**src/rtl/memory_arbiter_pkg.sv**
```systemverilog
// Shared types and helpers for the two-port memory arbiter: FSM states,
// access-size codes and the alignment rule applied at grant time.
package memory_arbiter_pkg;

  typedef enum logic [1:0] {
    ST_IDLE   = 2'd0,
    ST_ACCESS = 2'd1,
    ST_DONE   = 2'd2
  } state_t;

  localparam logic [1:0] OPT_BYTE = 2'b00;
  localparam logic [1:0] OPT_HALF = 2'b01;
  localparam logic [1:0] OPT_WORD = 2'b10;

  // Codes 10 and 11 are both word accesses, so anything not byte/half is a word.
  function automatic logic is_misaligned(input logic [1:0] opt, input logic [1:0] addr_lo);
    case (opt)
      OPT_BYTE: is_misaligned = 1'b0;
      OPT_HALF: is_misaligned = addr_lo[0];
      default:  is_misaligned = (addr_lo != 2'b00);
    endcase
  endfunction

endpackage

```
**src/rtl/memory_arbiter_rr_pick2.sv**
```systemverilog
// Combinational two-requester winner select; prio only matters on a tie and
// only when round-robin mode is enabled.
module memory_arbiter_rr_pick2 #(
  parameter logic ROUND_ROBIN = 1'b1
) (
  input  logic i_req0,
  input  logic i_req1,
  input  logic i_prio,
  output logic o_valid,
  output logic o_winner
);

  // Tie-break on prio or fixed port 0; otherwise the single requester wins.
  always_comb begin
    o_valid = i_req0 | i_req1;
    if (i_req0 && i_req1) begin
      o_winner = ROUND_ROBIN ? i_prio : 1'b0;
    end else begin
      o_winner = i_req1;
    end
  end

endmodule

```
**src/rtl/memory_arbiter.sv**
```systemverilog
// Shares one combinational-read memory between fetch (port 0) and load/store
// (port 1), one access at a time through IDLE -> ACCESS -> DONE.
module memory_arbiter
  import memory_arbiter_pkg::*;
#(
  parameter logic ROUND_ROBIN = 1'b1
) (
  input  logic        i_clk,
  input  logic        i_reset,
  input  logic        i_p0_req,
  input  logic        i_p1_req,
  input  logic        i_p0_write,
  input  logic        i_p1_write,
  input  logic [1:0]  i_p0_option,
  input  logic [1:0]  i_p1_option,
  input  logic [31:0] i_p0_address,
  input  logic [31:0] i_p1_address,
  input  logic [31:0] i_p0_write_data,
  input  logic [31:0] i_p1_write_data,
  output logic        o_p0_ack,
  output logic        o_p1_ack,
  output logic        o_p0_err,
  output logic        o_p1_err,
  output logic [31:0] o_p0_read_data,
  output logic [31:0] o_p1_read_data,
  output logic        o_mem_read,
  output logic        o_mem_write,
  output logic [1:0]  o_mem_option,
  output logic [31:0] o_mem_address,
  output logic [31:0] o_mem_write_data,
  input  logic [31:0] i_mem_read_data
);

  state_t      r_state;
  logic        r_prio;
  logic        r_win;
  logic        r_misal;
  logic        r_p0_ack, r_p1_ack, r_p0_err, r_p1_err;
  logic [31:0] r_p0_rdata, r_p1_rdata;
  logic        r_mem_read, r_mem_write;
  logic [1:0]  r_mem_option;
  logic [31:0] r_mem_address, r_mem_wdata;

  logic        w_grant_valid;
  logic        w_winner;
  logic        w_sel_write;
  logic [1:0]  w_sel_option;
  logic [31:0] w_sel_address;
  logic [31:0] w_sel_wdata;
  logic        w_sel_misal;

  memory_arbiter_rr_pick2 #(.ROUND_ROBIN(ROUND_ROBIN)) u_pick (
    .i_req0   (i_p0_req),
    .i_req1   (i_p1_req),
    .i_prio   (r_prio),
    .o_valid  (w_grant_valid),
    .o_winner (w_winner)
  );

  assign w_sel_write   = w_winner ? i_p1_write      : i_p0_write;
  assign w_sel_option  = w_winner ? i_p1_option     : i_p0_option;
  assign w_sel_address = w_winner ? i_p1_address    : i_p0_address;
  assign w_sel_wdata   = w_winner ? i_p1_write_data : i_p0_write_data;
  assign w_sel_misal   = is_misaligned(w_sel_option, w_sel_address[1:0]);

  // Arbiter FSM; the mem_* bus is loaded at grant so it is valid for exactly the ACCESS cycle.
  always_ff @(posedge i_clk) begin
    if (i_reset) begin
      r_state       <= ST_IDLE;
      r_prio        <= 1'b0;
      r_win         <= 1'b0;
      r_misal       <= 1'b0;
      r_p0_ack      <= 1'b0;
      r_p1_ack      <= 1'b0;
      r_p0_err      <= 1'b0;
      r_p1_err      <= 1'b0;
      r_p0_rdata    <= 32'd0;
      r_p1_rdata    <= 32'd0;
      r_mem_read    <= 1'b0;
      r_mem_write   <= 1'b0;
      r_mem_option  <= 2'b00;
      r_mem_address <= 32'd0;
      r_mem_wdata   <= 32'd0;
    end else begin
      r_p0_ack <= 1'b0;
      r_p1_ack <= 1'b0;
      r_p0_err <= 1'b0;
      r_p1_err <= 1'b0;
      case (r_state)
        ST_IDLE: begin
          if (w_grant_valid) begin
            r_win         <= w_winner;
            r_misal       <= w_sel_misal;
            r_mem_read    <= ~w_sel_write & ~w_sel_misal;
            r_mem_write   <= w_sel_write & ~w_sel_misal;
            r_mem_option  <= w_sel_misal ? 2'b00 : w_sel_option;
            r_mem_address <= w_sel_misal ? 32'd0 : w_sel_address;
            r_mem_wdata   <= w_sel_misal ? 32'd0 : w_sel_wdata;
            r_state       <= ST_ACCESS;
          end else begin
            r_state <= ST_IDLE;
          end
        end
        ST_ACCESS: begin
          r_mem_read    <= 1'b0;
          r_mem_write   <= 1'b0;
          r_mem_option  <= 2'b00;
          r_mem_address <= 32'd0;
          r_mem_wdata   <= 32'd0;
          // Stores and rejected accesses return zero so stale load data never lingers.
          if (r_win) begin
            r_p1_ack   <= 1'b1;
            r_p1_err   <= r_misal;
            r_p1_rdata <= r_mem_read ? i_mem_read_data : 32'd0;
          end else begin
            r_p0_ack   <= 1'b1;
            r_p0_err   <= r_misal;
            r_p0_rdata <= r_mem_read ? i_mem_read_data : 32'd0;
          end
          r_state <= ST_DONE;
        end
        ST_DONE: begin
          r_prio  <= ~r_win;
          r_state <= ST_IDLE;
        end
        default: begin
          r_state <= ST_IDLE;
        end
      endcase
    end
  end

  assign o_p0_ack         = r_p0_ack;
  assign o_p1_ack         = r_p1_ack;
  assign o_p0_err         = r_p0_err;
  assign o_p1_err         = r_p1_err;
  assign o_p0_read_data   = r_p0_rdata;
  assign o_p1_read_data   = r_p1_rdata;
  assign o_mem_read       = r_mem_read;
  assign o_mem_write      = r_mem_write;
  assign o_mem_option     = r_mem_option;
  assign o_mem_address    = r_mem_address;
  assign o_mem_write_data = r_mem_wdata;

endmodule

```
**config.mk**
```make
export PLATFORM = asap7
export DESIGN_NAME = memory_arbiter
export DESIGN_NICKNAME = d
export VERILOG_FILES = /design/src/rtl/memory_arbiter_pkg.sv /design/src/rtl/memory_arbiter_rr_pick2.sv /design/src/rtl/memory_arbiter.sv
export SDC_FILE = /design/constraint.sdc
export NUM_CORES = 1
export LEC_CHECK = 0
export ABC_AREA = 1
export BUFFER_PORTS_ARGS = -buffer_cell BUFx2_ASAP7_75t_R
export CAP_MARGIN = 0
export CORE_AREA = 2 2 17 17.2
export CORNER = BC
export CTS_BUF_LIST = BUFx4_ASAP7_75t_R
export CTS_CLUSTER_SIZE = 25
export DETAILED_ROUTE_END_ITERATION = 12
export DIE_AREA = 0 0 19 19.2
export PLACE_DENSITY = 0.78
export SLEW_MARGIN = 40
export SYNTH_ARGS = -nofsm -noshare
export SYNTH_HDL_FRONTEND = slang
export SYNTH_SLANG_ARGS = --single-unit
```
**constraint.sdc**
```tcl
# times in ps, capacitances in fF
create_clock -name i_clk -period 260 [get_ports i_clk]
set_input_delay 39 -clock i_clk [delete_from_list [all_inputs] [get_ports i_clk]]
set_output_delay 39 -clock i_clk [all_outputs]
set_load 1 [all_outputs]
```
Yosys cells after proc, flatten, opt, wreduce, memory -nomap -nowiden
Index checks and enable logic that the tools add are counted.
Storage, ports and cells
  flip-flop bits (word level): 141
  input bits: 170
  output and inout port bits: 136
Cells by class
  eq/ne operators: 4
  mux-type cells: 24
  bitwise operators: 7
  reduce and logical (&&, ||, !) cells: 12
Operators by type and width (number)
  32-bit 2-to-1 mux: 7
  32-bit case mux with 2 select lines: 2
  2-bit case mux with 2 select lines: 2
  2-bit AND reduction: 4
  1-bit 2-to-1 mux: 7
  2-bit 2-to-1 mux: 3
  1-bit case mux with 2 select lines: 3
  3-bit OR reduction: 2
  2-bit by 1-bit == test with 1-bit output (second input constant): 2
  2-bit logical NOT: 2
  1-bit inverter: 4
  2-bit nonzero test: 2
  1-bit bitwise AND: 2
  2-bit == test (second input constant): 1
  2-bit by 1-bit != test with 1-bit output (second input constant): 1
  2-bit OR reduction: 1
  1-bit logical AND: 1
  1-bit bitwise OR: 1

Longest topological paths before layout
Gate-level depths: netlist (run 1).
  word-level depth: 9
  mapped depth: 9

Hierarchy
Synthesis (run 1) repeated with hierarchy kept, for this count alone.
Unflattened totals
  cell total of the unflattened synthesis: 956
  area total of the unflattened synthesis: 112.353 µm²
Modules (own cells, without submodules)
  memory_arbiter: times used 1, cells an instance 952, area each 112.047 µm²
  memory_arbiter_rr_pick2: times used 1, cells an instance 4, area each 0.306 µm²

Worst setup path after synthesis (run 1)
Ideal clock, no wire load.
  kind: register -> register
  start: register r_prio
  end: register r_mem_address[10] (netlist: o_mem_address[10])
  setup time: 13.9 ps
  arrival time: 176.4 ps
  slack: 69.8 ps
  stages on the path, launching flop included: 10
  buffers on the path: 2
  clock period less this slack: 190.2 ps
  path through: DFFHQNx1 > NAND2x2 > NAND2x2 > NAND2x1 > OAI21x1 > NOR2x1 > BUFx6f > BUFx6f > OAI21x1 > AOI21x1
On the way
  word-level cells in the longest chain between the ends: 7
  elaborated cells on any way between the ends: 10
Ends and longest elaborated chain
  start: declaration: RTL line memory_arbiter.sv:35  | logic r_prio;
  start signal: assignment: RTL line memory_arbiter.sv:123  | r_prio <= ~r_win;
  1-bit 2-to-1 mux *: RTL line memory_arbiter_rr_pick2.sv:16  | if (i_req0 && i_req1) begin
  2-bit 2-to-1 mux or 32-bit 2-to-1 mux (tied branches): RTL line memory_arbiter.sv:61, memory_arbiter.sv:62
  2-bit by 1-bit == test with 1-bit output, or another cell as far along: RTL line memory_arbiter_pkg.sv:17  | case (opt)
  1-bit case mux with 2 select lines: RTL line memory_arbiter_pkg.sv:17
  32-bit 2-to-1 mux *: RTL line memory_arbiter.sv:97  | r_mem_address <= w_sel_misal ? 32'd0 : w_sel_address;
  32-bit 2-to-1 mux *: RTL line memory_arbiter.sv:91  | if (w_grant_valid) begin
  32-bit case mux with 2 select lines *: RTL line memory_arbiter.sv:89  | case (r_state)
  end signal: assignment: RTL line memory_arbiter.sv:97
  end: declaration: RTL line memory_arbiter.sv:42  | logic [31:0] r_mem_address, r_mem_wdata;
Mark *: on every way between the ends. The rest lies on a longest branch, timed or not. The select of a mux whose other input is x is not followed.
A chain may end at the register's enable or synchronous reset.

Final worst setup path (run 1)
  start: register r_prio
  end: register r_mem_wdata[6] (netlist: o_mem_write_data[6])
On the way
  word-level cells in the longest chain between the ends: 7
  elaborated cells on any way between the ends: 11
Ends and longest elaborated chain
  1-bit 2-to-1 mux *: RTL line memory_arbiter_rr_pick2.sv:16
  2-bit 2-to-1 mux or 32-bit 2-to-1 mux (tied branches): RTL line memory_arbiter.sv:61, memory_arbiter.sv:62
  2-bit by 1-bit == test with 1-bit output, or another cell as far along: RTL line memory_arbiter_pkg.sv:17
  1-bit case mux with 2 select lines: RTL line memory_arbiter_pkg.sv:17
  32-bit 2-to-1 mux *: RTL line memory_arbiter.sv:98  | r_mem_wdata <= w_sel_misal ? 32'd0 : w_sel_wdata;
  32-bit 2-to-1 mux *: RTL line memory_arbiter.sv:91
  32-bit case mux with 2 select lines *: RTL line memory_arbiter.sv:89
  end signal: assignment: RTL line memory_arbiter.sv:98
  end: declaration: RTL line memory_arbiter.sv:42
Marks and branches as above.

==> qor.yml, run 1 <==
cells_and_area:
  area_delta_synth_final_pct: 26.2
  antenna_cells: 0
  final_cell_mix: "BUFx2 (307), INVx1 (209), DFFHQNx1 (141)"
  stdcell_area_um2: 139
  num-nets-final: 1377
  drive_above_1_share_pct: 37.1
  utilization_pct: 62.8
  layout_commonest_cell: "BUFx2"
  stdcell_count: 1330
timing:
  hold_viol: 0
  tns_ps: 0
  setup_viol_count_final: 0
  worst_slack_ps: 33.5
  slew_violations: 0
  slew_headroom_pct: 56.3
  period_minus_slack_ps: 227
  finalCritPeriodShare_pct: 87.1
  fin_skew_ps: 4.28
  whs_ps: 3.41
  fmax_mhz: 4410
  tightest_slew_ps: 140
  rsz0062_at_grt: "no"
detailed_routing:
  num_vias: 8822
  post-route-drc-count: 0
  m2_length_um: 1010
  wl_per_cell_um: 2.19
  drtAntennaViolNets: 0
  wl_m3_um: 1250
  drtIter0Drc: 168
  m4WireLength_um: 385
  first_pass_iters: 4
  wl_um: 2910
  avgViaCountPerCell: 6.63
place:
  pre_cts_slack_ps: 41.1
  io_buffer_count: 305
  dpl.hpwl_um: 2300
  dp_cells: 1296
  placed_area_um2: 133
  gp_congestion: 0.576
clock_tree:
  clock_sinks: 141
  cts.repair.resized: 0
  cts_hold_buffers: 0
  numCtsBuffers: 17
  cts_tree: "done"
  path_clk_slew_ps: 23
  cts-root-buf: "BUFx4"
  clockBufferDepth: 2
  insertion_delay_ps: 57
  h-tree-depth: 4
  cts_setup_buffers: 0
global_routing:
  grt_pass1_wl_um: 4450
  track_usage_pct: 9.48
  grt_pass1_vias: 8308
  use_m2_pct: 18.9
  grt-ovfl-total: 0
  top_usage_layer: "M2"
  grt_max_degree: 71
  use_m3_pct: 17.2
  m4_usage_pct: 5.96
setup_path:
  path_class: "flop to flop"
  required_ps: 304
  critical_path.max_fanout: 26
  cp-end-kind: "flop"
  cp-start-kind: "flop"
  cpPeakStageDelay_ps: 51
  cp.arrival_ps: 270
  path_cells: "NAND2x2 -> NAND2x2 -> INVx3 -> BUFx6f -> OAI21x1 -> AOI21x1 -> OAI21x1 -> AOI21x1"
  cp_slowest_cell: "DFFHQNx1"
power:
  leakagePower_nw: 79.3
  sw_frac_of_total_pct: 36.4
  p_comb_share_pct: 28.3
  p_switching_mw: 0.790
  clkPwrFrac_pct: 29.2
  ir_drop_mv: 5.08
  power_density_nw_per_um2: 15600
  power_frac_seq_pct: 42.5
  total_power_mw: 2.17
  power.internal_mw: 1.38
floorplan:
  rows: 55
  dieArea_um2: 365
  die_h_um: 19.2
  fp.dieW_um: 19
  core_um2: 221
  initial_core_util_pct: 49.8
  ioPinCount: 306
yosys:
  syn_area_per_cell_um2: 0.119
  ys_seq_area_share_pct: 37.3
  ys_types: 19
  yosys_warnings: 1
  syn_area_um2: 110
  synth-seq-cells: 141
  syn_nets: 1095
  synth_cells: 925
worst_hold_path:
  hold_path_class: "primary input to flop"
run:
  maxCapViolations: 0
outcome:
  status: "complete, no violations"
==> power by group through the flow <==
stage          registers, mW  logic, mW  clock network, mW
2_1_floorplan          0.953      0.447                  0
3_3_place_gp           0.955      0.614                  0
3_5_place_dp           0.955      0.618                  0
4_1_cts                0.922      0.620              0.640
5_1_grt                0.924      0.648              0.664
6_report               0.922      0.615              0.633
==> flip-flops by register name, summed over array words and instances, names as in the netlist <==
name              flops
o_mem_write           1
o_mem_write_data     32
o_p1_ack              1
r_prio                1
r_win                 1
o_p1_err              1
o_mem_option          2
o_p0_ack              1
o_mem_address        32
o_p1_read_data       32
r_misal               1
o_p0_read_data       32
r_state               2
o_mem_read            1
o_p0_err              1
==> critical path, delay by kind of cell (launching register included) <==
kind	cells	cell delay, ps
simple gates	2	40
compound gates	4	47
buf+inv	2	63
flops	1	51
==> layer usage <==
metal | vias up | share of wire (%)
M1 | 3536 | -
M2 | 4518 | 35
M3 | 569 | 43
M4 | 197 | 13
M5 | 2 | 9.1
M6 | 0 | 0
M7 | - | 0
==> final timing paths <==
kind	startpoint	endpoint	slack (ps)	depth (start not counted)
max	r_prio$_SDFFE_PP0P_	o_mem_write_data[6]$_SDFFE_PP0P_	33	8
min	i_p1_write_data[17]	o_mem_write_data[17]$_SDFFE_PP0P_	3	5
max reg2reg	r_prio$_SDFFE_PP0P_	o_mem_write_data[6]$_SDFFE_PP0P_	33	8
min reg2reg	r_misal$_SDFFE_PP0P_	o_p0_err$_SDFF_PP0_	41	2
==> Yosys cell counts <==
cell	instances	share of area, %
NAND2x2	2	0.26
INVx2	2	0.11
BUFx6f	5	0.66
NAND2x1	74	5.9
AO21x1	67	5.3
BUFx3	7	0.56
AOI21x1	132	14
AND2x2	6	0.48
AND3x1	2	0.16
OR2x2	1	0.079
INVx1	209	8.3
OAI21x1	132	14
OA211x2	65	6.9
BUFx2	61	4.0
NAND3x1	6	0.87
NOR2x1	6	0.48
OA21x2	4	0.37
DFFHQNx1	141	37
BUFx4f	3	0.32
==> logic make-up after synthesis <==
| family | share of synthesized area (%) |
|---|---|
| AND/OR/NAND/NOR | 8.20 |
| flip-flops | 37.3 |
| AO/OA/AOI/OAI | 40.5 |
| buffers and inverters | 14.0 |
==> final cells by class <==
cell class,count,area (um2)
clock buffers,17,1.74
flip-flops and latches,141,41.1
clock inverters,15,3.91
repair buffers,339,26.1
fillers,1221,82.2
well taps,110,3.21
inverters,211,9.27
multi-input cells,497,53.8
No activity file was read; power rests on OpenSTA's default activity.
==> inputs of run 2 (changes only) <==
--- a/config.mk
+++ b/config.mk
@@ -14,7 +14,9 @@
 export CTS_CLUSTER_SIZE = 25
 export DETAILED_ROUTE_END_ITERATION = 12
 export DIE_AREA = 0 0 19 19.2
+export HOLD_SLACK_MARGIN = 10.0
 export PLACE_DENSITY = 0.78
+export RECOVER_POWER = 25
 export SLEW_MARGIN = 40
 export SYNTH_ARGS = -nofsm -noshare
 export SYNTH_HDL_FRONTEND = slang
==> constraint.sdc (replaced) <==
# times in ps, capacitances in fF
create_clock -name i_clk -period 235 [get_ports i_clk]
set_input_delay 35.25 -clock i_clk [delete_from_list [all_inputs] [get_ports i_clk]]
set_output_delay 35.25 -clock i_clk [all_outputs]
set_load 1 [all_outputs]
==> qor.yml, run 2 (synthesized netlist as in run 1, its figures left out) <==
setup_path:
  reg2reg_setup_slack_ps: 10  # was 33 ps
  rr_endpoint: "o_mem_write_data[12]$_SDFFE_PP0P_"  # was o_mem_write_data[6]$_SDFFE_PP0P_
  rr_startpoint: "r_prio$_SDFFE_PP0P_"  # unchanged
  worst_r2r_path_depth: 10  # was 8
  cp-end-kind: "flop"  # unchanged
  required_ps: 281  # was 304 ps
  path_class: "flop to flop"  # unchanged
  critical_path.max_fanout: 22  # was 26
  cp.arrival_ps: 270  # about the same
  cp-start-kind: "flop"  # unchanged
cells_and_area:
  area_delta_synth_final_pct: 38.0  # was 26.2%
  final.fill_count: 1149  # was 1221
  antenna_cells: 0  # unchanged
  stdcell_area_um2: 152  # was 139 um2
  drive_above_1_share_pct: 45.4  # was 37.1%
  final_cell_mix: "BUFx2 (496), INVx1 (209), DFFHQNx1 (141)"  # was BUFx2 (307), INVx1 (209), DFFHQNx1 (141)
  num-nets-final: 1562  # was 1377
  layout_commonest_cell: "BUFx2"  # unchanged
place:
  placed_area_um2: 133  # about the same
  gp_congestion: 0.577  # was 0.576
  io_buffer_count: 305  # unchanged
  dpl.hpwl_um: 2290  # was 2300 um
worst_hold_path:
  min_from: "i_p0_write_data[16]"  # was i_p1_write_data[17]
  hold_path_end: "o_mem_write_data[16]$_SDFFE_PP0P_"  # was o_mem_write_data[17]$_SDFFE_PP0P_
  hold-path-cell-count: 6  # was 5
  hold_path_class: "primary input to flop"  # unchanged
global_routing:
  grt_max_degree: 70  # was 71
  grt-ovfl-total: 0  # unchanged
  track_usage_pct: 10.2  # was 9.48%
  grt_pass1_vias: 9133  # was 8308
  grt_pass1_wl_um: 4820  # was 4450 um
detailed_routing:
  m2_length_um: 1000  # was 1010 um
  m4WireLength_um: 444  # was 385 um
  avgViaCountPerCell: 6.39  # was 6.63
  first_pass_iters: 3  # was 4
  drtAntennaViolNets: 0  # unchanged
  num_vias: 9679  # was 8822
  drtIter0Drc: 121  # was 168
  post-route-drc-count: 0  # unchanged
  wl_um: 3140  # was 2910 um
  wl_per_cell_um: 2.07  # was 2.19 um
  wl_m3_um: 1460  # was 1250 um
timing:
  slew_violations: 0  # unchanged
  period_minus_slack_ps: 225  # was 227 ps
  fmax_mhz: 4450  # was 4410 MHz
  tns_ps: 0  # unchanged
  setup_viol_count_final: 0  # unchanged
  finalCritPeriodShare_pct: 95.6  # was 87.1%
  fin_skew_ps: 3.33  # was 4.28 ps
  rsz0062_at_grt: "no"  # unchanged
  slew_headroom_pct: 52.0  # was 56.3%
  tightest_slew_ps: 154  # was 140 ps
  hold_viol: 0  # unchanged
clock_tree:
  clockBufferDepth: 2  # unchanged
  h-tree-depth: 4  # unchanged
  path_clk_slew_ps: 24  # was 23 ps
  cts_setup_buffers: 0  # unchanged
  cts-root-buf: "BUFx4"  # unchanged
  numCtsBuffers: 17  # unchanged
  clock_sinks: 141  # unchanged
  cts_tree: "done"  # unchanged
  insertion_delay_ps: 56  # was 57 ps
floorplan:
  fp.dieW_um: 19  # unchanged
  core_um2: 221  # unchanged
  dieArea_um2: 365  # unchanged
  rows: 55  # unchanged
  initial_core_util_pct: 49.8  # unchanged
  die_h_um: 19.2  # unchanged
  ioPinCount: 306  # unchanged
power:
  power_frac_seq_pct: 40.9  # was 42.5%
  clkPwrFrac_pct: 28.1  # was 29.2%
  ir_drop_mv: 5.43  # was 5.08 mV
  power_density_nw_per_um2: 16400  # was 15600 nW/um2
  power.internal_mw: 1.59  # was 1.38 mW
  p_comb_share_pct: 31.0  # was 28.3%
  total_power_mw: 2.50  # was 2.17 mW
  p_switching_mw: 0.902  # was 0.790 mW
  leakagePower_nw: 87.2  # was 79.3 nW
  sw_frac_of_total_pct: 36.2  # was 36.4%
outcome:
  status: "complete, no violations"  # unchanged
run:
  maxCapViolations: 0  # unchanged
## run 2: changes by cell type in the layout (fill, tap and decap cells not counted)
cell | previous run | this run
INVx8 | 1 | 2
INVx6 | 2 | 0
BUFx3 | 17 | 15
CKINVDCx6p67 | 3 | 1
BUFx2 | 307 | 496
INVx4 | 2 | 3
BUFx4f | 0 | 1
CKINVDCx8 | 2 | 3
BUFx6f | 15 | 12
INVx5 | 0 | 1
## run 2: layer usage
layer  up-vias  GRT usage [%]  share of wire (%)
M5           0           4.41                7.4
M7           -              0                  0
M6           0              0                  0
M1        3906              -                  -
M4         188           6.35                 14
M2        4933           19.6                 32
M3         652           20.1                 47
## run 2: stage by stage
stage	std cells	util [%]	setup slack, ps	hold slack (ps)
floorplan	925	-	44.8	42.5
global placement	1295	60.1	33.7	44.1
detailed placement	1295	60.1	32.0	44.2
CTS	1508	68.5	8.95	10.0
global route	1515	68.7	3.34	10.0
finish	1515	68.7	10.3	12.6
## run 2: worst max-delay path by stage
stage | start | end | slack, ps | cells after the start
2_1_floorplan | r_prio$_SDFFE_PP0P_ | o_mem_address[10]$_SDFFE_PP0P_ | 45 | 9
3_3_place_gp | r_prio$_SDFFE_PP0P_ | o_mem_write_data[18]$_SDFFE_PP0P_ | 34 | 8
3_5_place_dp | i_p0_req | o_mem_address[28]$_SDFFE_PP0P_ | 32 | 9
4_1_cts | r_prio$_SDFFE_PP0P_ | o_mem_write_data[12]$_SDFFE_PP0P_ | 9 | 10
5_1_grt | r_prio$_SDFFE_PP0P_ | o_mem_write_data[12]$_SDFFE_PP0P_ | 3 | 10
6_report | r_prio$_SDFFE_PP0P_ | o_mem_write_data[12]$_SDFFE_PP0P_ | 10 | 10
## run 2: cell type report
| cell class | instances | area, um2 | share of cell area, % |
|---|---|---|---|
| Clock buffer | 17 | 1.74 | 1.14 |
| Sequential cell | 141 | 41.1 | 27.0 |
| Timing Repair Buffer | 524 | 39.3 | 25.9 |
| Clock inverter | 15 | 3.63 | 2.39 |
| Multi-Input combinational cell | 497 | 53.8 | 35.4 |
| Inverter | 211 | 9.27 | 6.10 |
| Tap cell | 110 | 3.21 | 2.11 |
## run 2: power groups by stage
stage               registers, mW  clock network [mW]  logic [mW]
finish                       1.02               0.701       0.775
global route                 1.02               0.730       0.813
CTS                          1.02               0.702       0.771
detailed placement           1.06                   0       0.678
global placement             1.06                   0       0.674
floorplan                    1.05                   0       0.495
## run 2: timing repair
item / CTS / global route
endpoints found under the setup margin: 0 / 1
gates resized for setup: 0 / 1
hold buffers: 181 / 7
endpoints found under the hold margin: 115 / 11
## run 2: worst max-delay path: stages, from the launching register on
cell and delay (ps):
DFFHQNx1 50, NAND2x2 25, NAND2x2 15, INVx3 15
BUFx4f 29, OAI21x1 13, AOI21x1 10, BUFx2 16
OAI21x1 7, BUFx2 17, AOI21x1 8
==> inputs of run 3 (changes only) <==
--- a/config.mk
+++ b/config.mk
@@ -10,7 +10,7 @@
 export CAP_MARGIN = 0
 export CORE_AREA = 2 2 17 17.2
 export CORNER = BC
-export CTS_BUF_LIST = BUFx4_ASAP7_75t_R
+export CTS_BUF_LIST = BUFx4_ASAP7_75t_R BUFx8_ASAP7_75t_R
 export CTS_CLUSTER_SIZE = 25
 export DETAILED_ROUTE_END_ITERATION = 12
 export DIE_AREA = 0 0 19 19.2
==> qor.yml, run 3 (synthesized netlist as in run 1, its figures left out) <==
outcome:
  status: "complete, no violations"  # unchanged
timing:
  fmax_mhz: 4440  # was 4450 MHz
  period_minus_slack_ps: 225  # about the same
  fin_skew_ps: 3.49  # was 3.33 ps
  finalCritPeriodShare_pct: 95.8  # was 95.6%
  setup_viol_count_final: 0  # unchanged
  slew_headroom_pct: 63.6  # was 52.0%
  tns_ps: 0  # unchanged
  rsz0062_at_grt: "no"  # unchanged
  hold_viol: 0  # unchanged
  slew_violations: 0  # unchanged
  tightest_slew_ps: 117  # was 154 ps
setup_path:
  rr_endpoint: "o_mem_write_data[12]$_SDFFE_PP0P_"  # unchanged
  cp-start-kind: "flop"  # unchanged
  cp_num_cells: 10  # unchanged
  path_class: "flop to flop"  # unchanged
  cp-startpoint: "r_prio$_SDFFE_PP0P_"  # unchanged
  crit_family: "buffers and inverters"  # unchanged
  worst_r2r_path_depth: 10  # unchanged
  required_ps: 281  # about the same
  rr_startpoint: "r_prio$_SDFFE_PP0P_"  # unchanged
  cp-end-kind: "flop"  # unchanged
  reg2reg_setup_slack_ps: 10  # about the same
  cp_slowest_cell: "DFFHQNx1"  # unchanged
  path_buf_inv: 4  # unchanged
  cp.arrival_ps: 271  # was 270 ps
  path_cells: "NAND2x2 -> NAND2x2 -> INVx3 -> BUFx4f -> OAI21x1 -> AOI21x1 -> BUFx2 -> OAI21x1 -> BUFx2 -> AOI21x1"  # unchanged
  critical_path.max_fanout: 22  # unchanged
  cpPeakStageDelay_ps: 48  # was 50 ps
  crit_path_end: "o_mem_write_data[12]$_SDFFE_PP0P_"  # unchanged
floorplan:
  rows: 55  # unchanged
  ioPinCount: 306  # unchanged
  initial_core_util_pct: 49.8  # unchanged
  die_h_um: 19.2  # unchanged
  dieArea_um2: 365  # unchanged
  fp.dieW_um: 19  # unchanged
  core_um2: 221  # unchanged
clock_tree:
  insertion_delay_ps: 58  # was 56 ps
  cts_tree: "done"  # unchanged
  cts-root-buf: "BUFx4"  # unchanged
  h-tree-depth: 4  # unchanged
  path_clk_slew_ps: 14  # was 24 ps
  clock_sinks: 141  # unchanged
  clockBufferDepth: 2  # unchanged
  numCtsBuffers: 17  # unchanged
cells_and_area:
  layout_commonest_cell: "BUFx2"  # unchanged
  utilization_pct: 69.2  # was 68.7%
  final_cell_mix: "BUFx2 (491), INVx1 (209), DFFHQNx1 (141)"  # was BUFx2 (496), INVx1 (209), DFFHQNx1 (141)
  drive_above_1_share_pct: 45.3  # was 45.4%
  num-nets-final: 1558  # was 1562
  area_delta_synth_final_pct: 38.9  # was 38.0%
  antenna_cells: 0  # unchanged
power:
  power_density_nw_per_um2: 17300  # was 16400 nW/um2
  total_power_mw: 2.65  # was 2.50 mW
  leakagePower_nw: 88.4  # was 87.2 nW
  ir_drop_mv: 6.22  # was 5.43 mV
global_routing:
  grt_max_degree: 70  # unchanged
  grt_pass1_vias: 9165  # was 9133
  grt_pass1_wl_um: 4850  # was 4820 um
  track_usage_pct: 10.3  # was 10.2%
  grt-ovfl-total: 0  # unchanged
detailed_routing:
  drtIter0Drc: 161  # was 121
  first_pass_iters: 4  # was 3
  wl_per_cell_um: 2.09  # was 2.07 um
  wl_um: 3160  # was 3140 um
  post-route-drc-count: 0  # unchanged
  avgViaCountPerCell: 6.45  # was 6.39
  num_vias: 9747  # was 9679
  drtAntennaViolNets: 0  # unchanged
place:
  gp_congestion: 0.577  # unchanged
  dpl.hpwl_um: 2290  # unchanged
  io_buffer_count: 305  # unchanged
worst_hold_path:
  hold_path_class: "primary input to flop"  # unchanged
run:
  maxCapViolations: 0  # unchanged
[run 3: changes by cell type in the layout (fill, tap and decap cells not counted)]
cell	change
BUFx8	+16
BUFx6f	+1
BUFx2	-5
BUFx4	-16
[run 3: cell type report]
type | count | area, um2
fill | 1145 | 68.3
multi-input combinational | 497 | 53.8
sequential | 141 | 41.1
timing repair buffer | 520 | 39.1
inverter | 211 | 9.27
clock inverter | 15 | 3.63
tap | 110 | 3.21
clock buffer | 17 | 2.90
[run 3: worst reg2reg max path: cells and delay by family, from the launching register on]
kind	cells	stage delay, ps
simple gates	2	42
buf+inv	4	79
compound gates	4	45
flops	1	48
[run 3: what timing repair did]
| action | 4_1_cts | 5_1_grt |
|---|---|---|
| endpoints found under the setup margin | 0 | 1 |
| setup buffers | 0 | 0 |
| hold endpoints to repair | 108 | 14 |
| hold buffers | 175 | 9 |
| gates resized for setup | 0 | 1 |
[run 3: through the flow]
stage	instance area (um2)	setup slack [ps]	std cells	hold slack [ps]
global placement	133	33.7	1295	44.1
CTS	152	9.80	1502	10.0
detailed placement	133	32.0	1295	44.2
finish	153	9.84	1511	11.7
floorplan	110	44.8	925	42.5
global route	153	0.752	1511	10.3
[run 3: how the worst min path moves through the flow]
stage / from / endpoint / slack [ps] / depth (start not counted)
2_1_floorplan: r_state[1]$_SDFF_PP0_ / r_state[1]$_SDFF_PP0_ / 43 / 1
3_3_place_gp: r_misal$_SDFFE_PP0P_ / o_p1_err$_SDFF_PP0_ / 44 / 2
3_5_place_dp: r_misal$_SDFFE_PP0P_ / o_p1_err$_SDFF_PP0_ / 44 / 2
4_1_cts: i_reset / o_p1_ack$_SDFF_PP0_ / 10 / 3
5_1_grt: i_p0_write_data[18] / o_mem_write_data[18]$_SDFFE_PP0P_ / 10 / 6
6_report: i_reset / o_p0_ack$_SDFF_PP0_ / 12 / 3
[run 3: routing by layer]
| metal | routed length (um) | global-route usage [%] |
|---|---|---|
| M5 | 234 | 4.28 |
| M6 | 0 | 0 |
| M3 | 1470 | 20.1 |
| M4 | 459 | 6.48 |
| M7 | 0 | 0 |
| M2 | 996 | 19.8 |
[run 3: power breakdown]
group	total (mW)	internal [mW]	leakage, nW	switching (mW)
Sequential	1.03	1.01	23.0	0.0205
Combinational	0.774	0.348	61.1	0.426
Clock	0.855	0.387	4.20	0.468
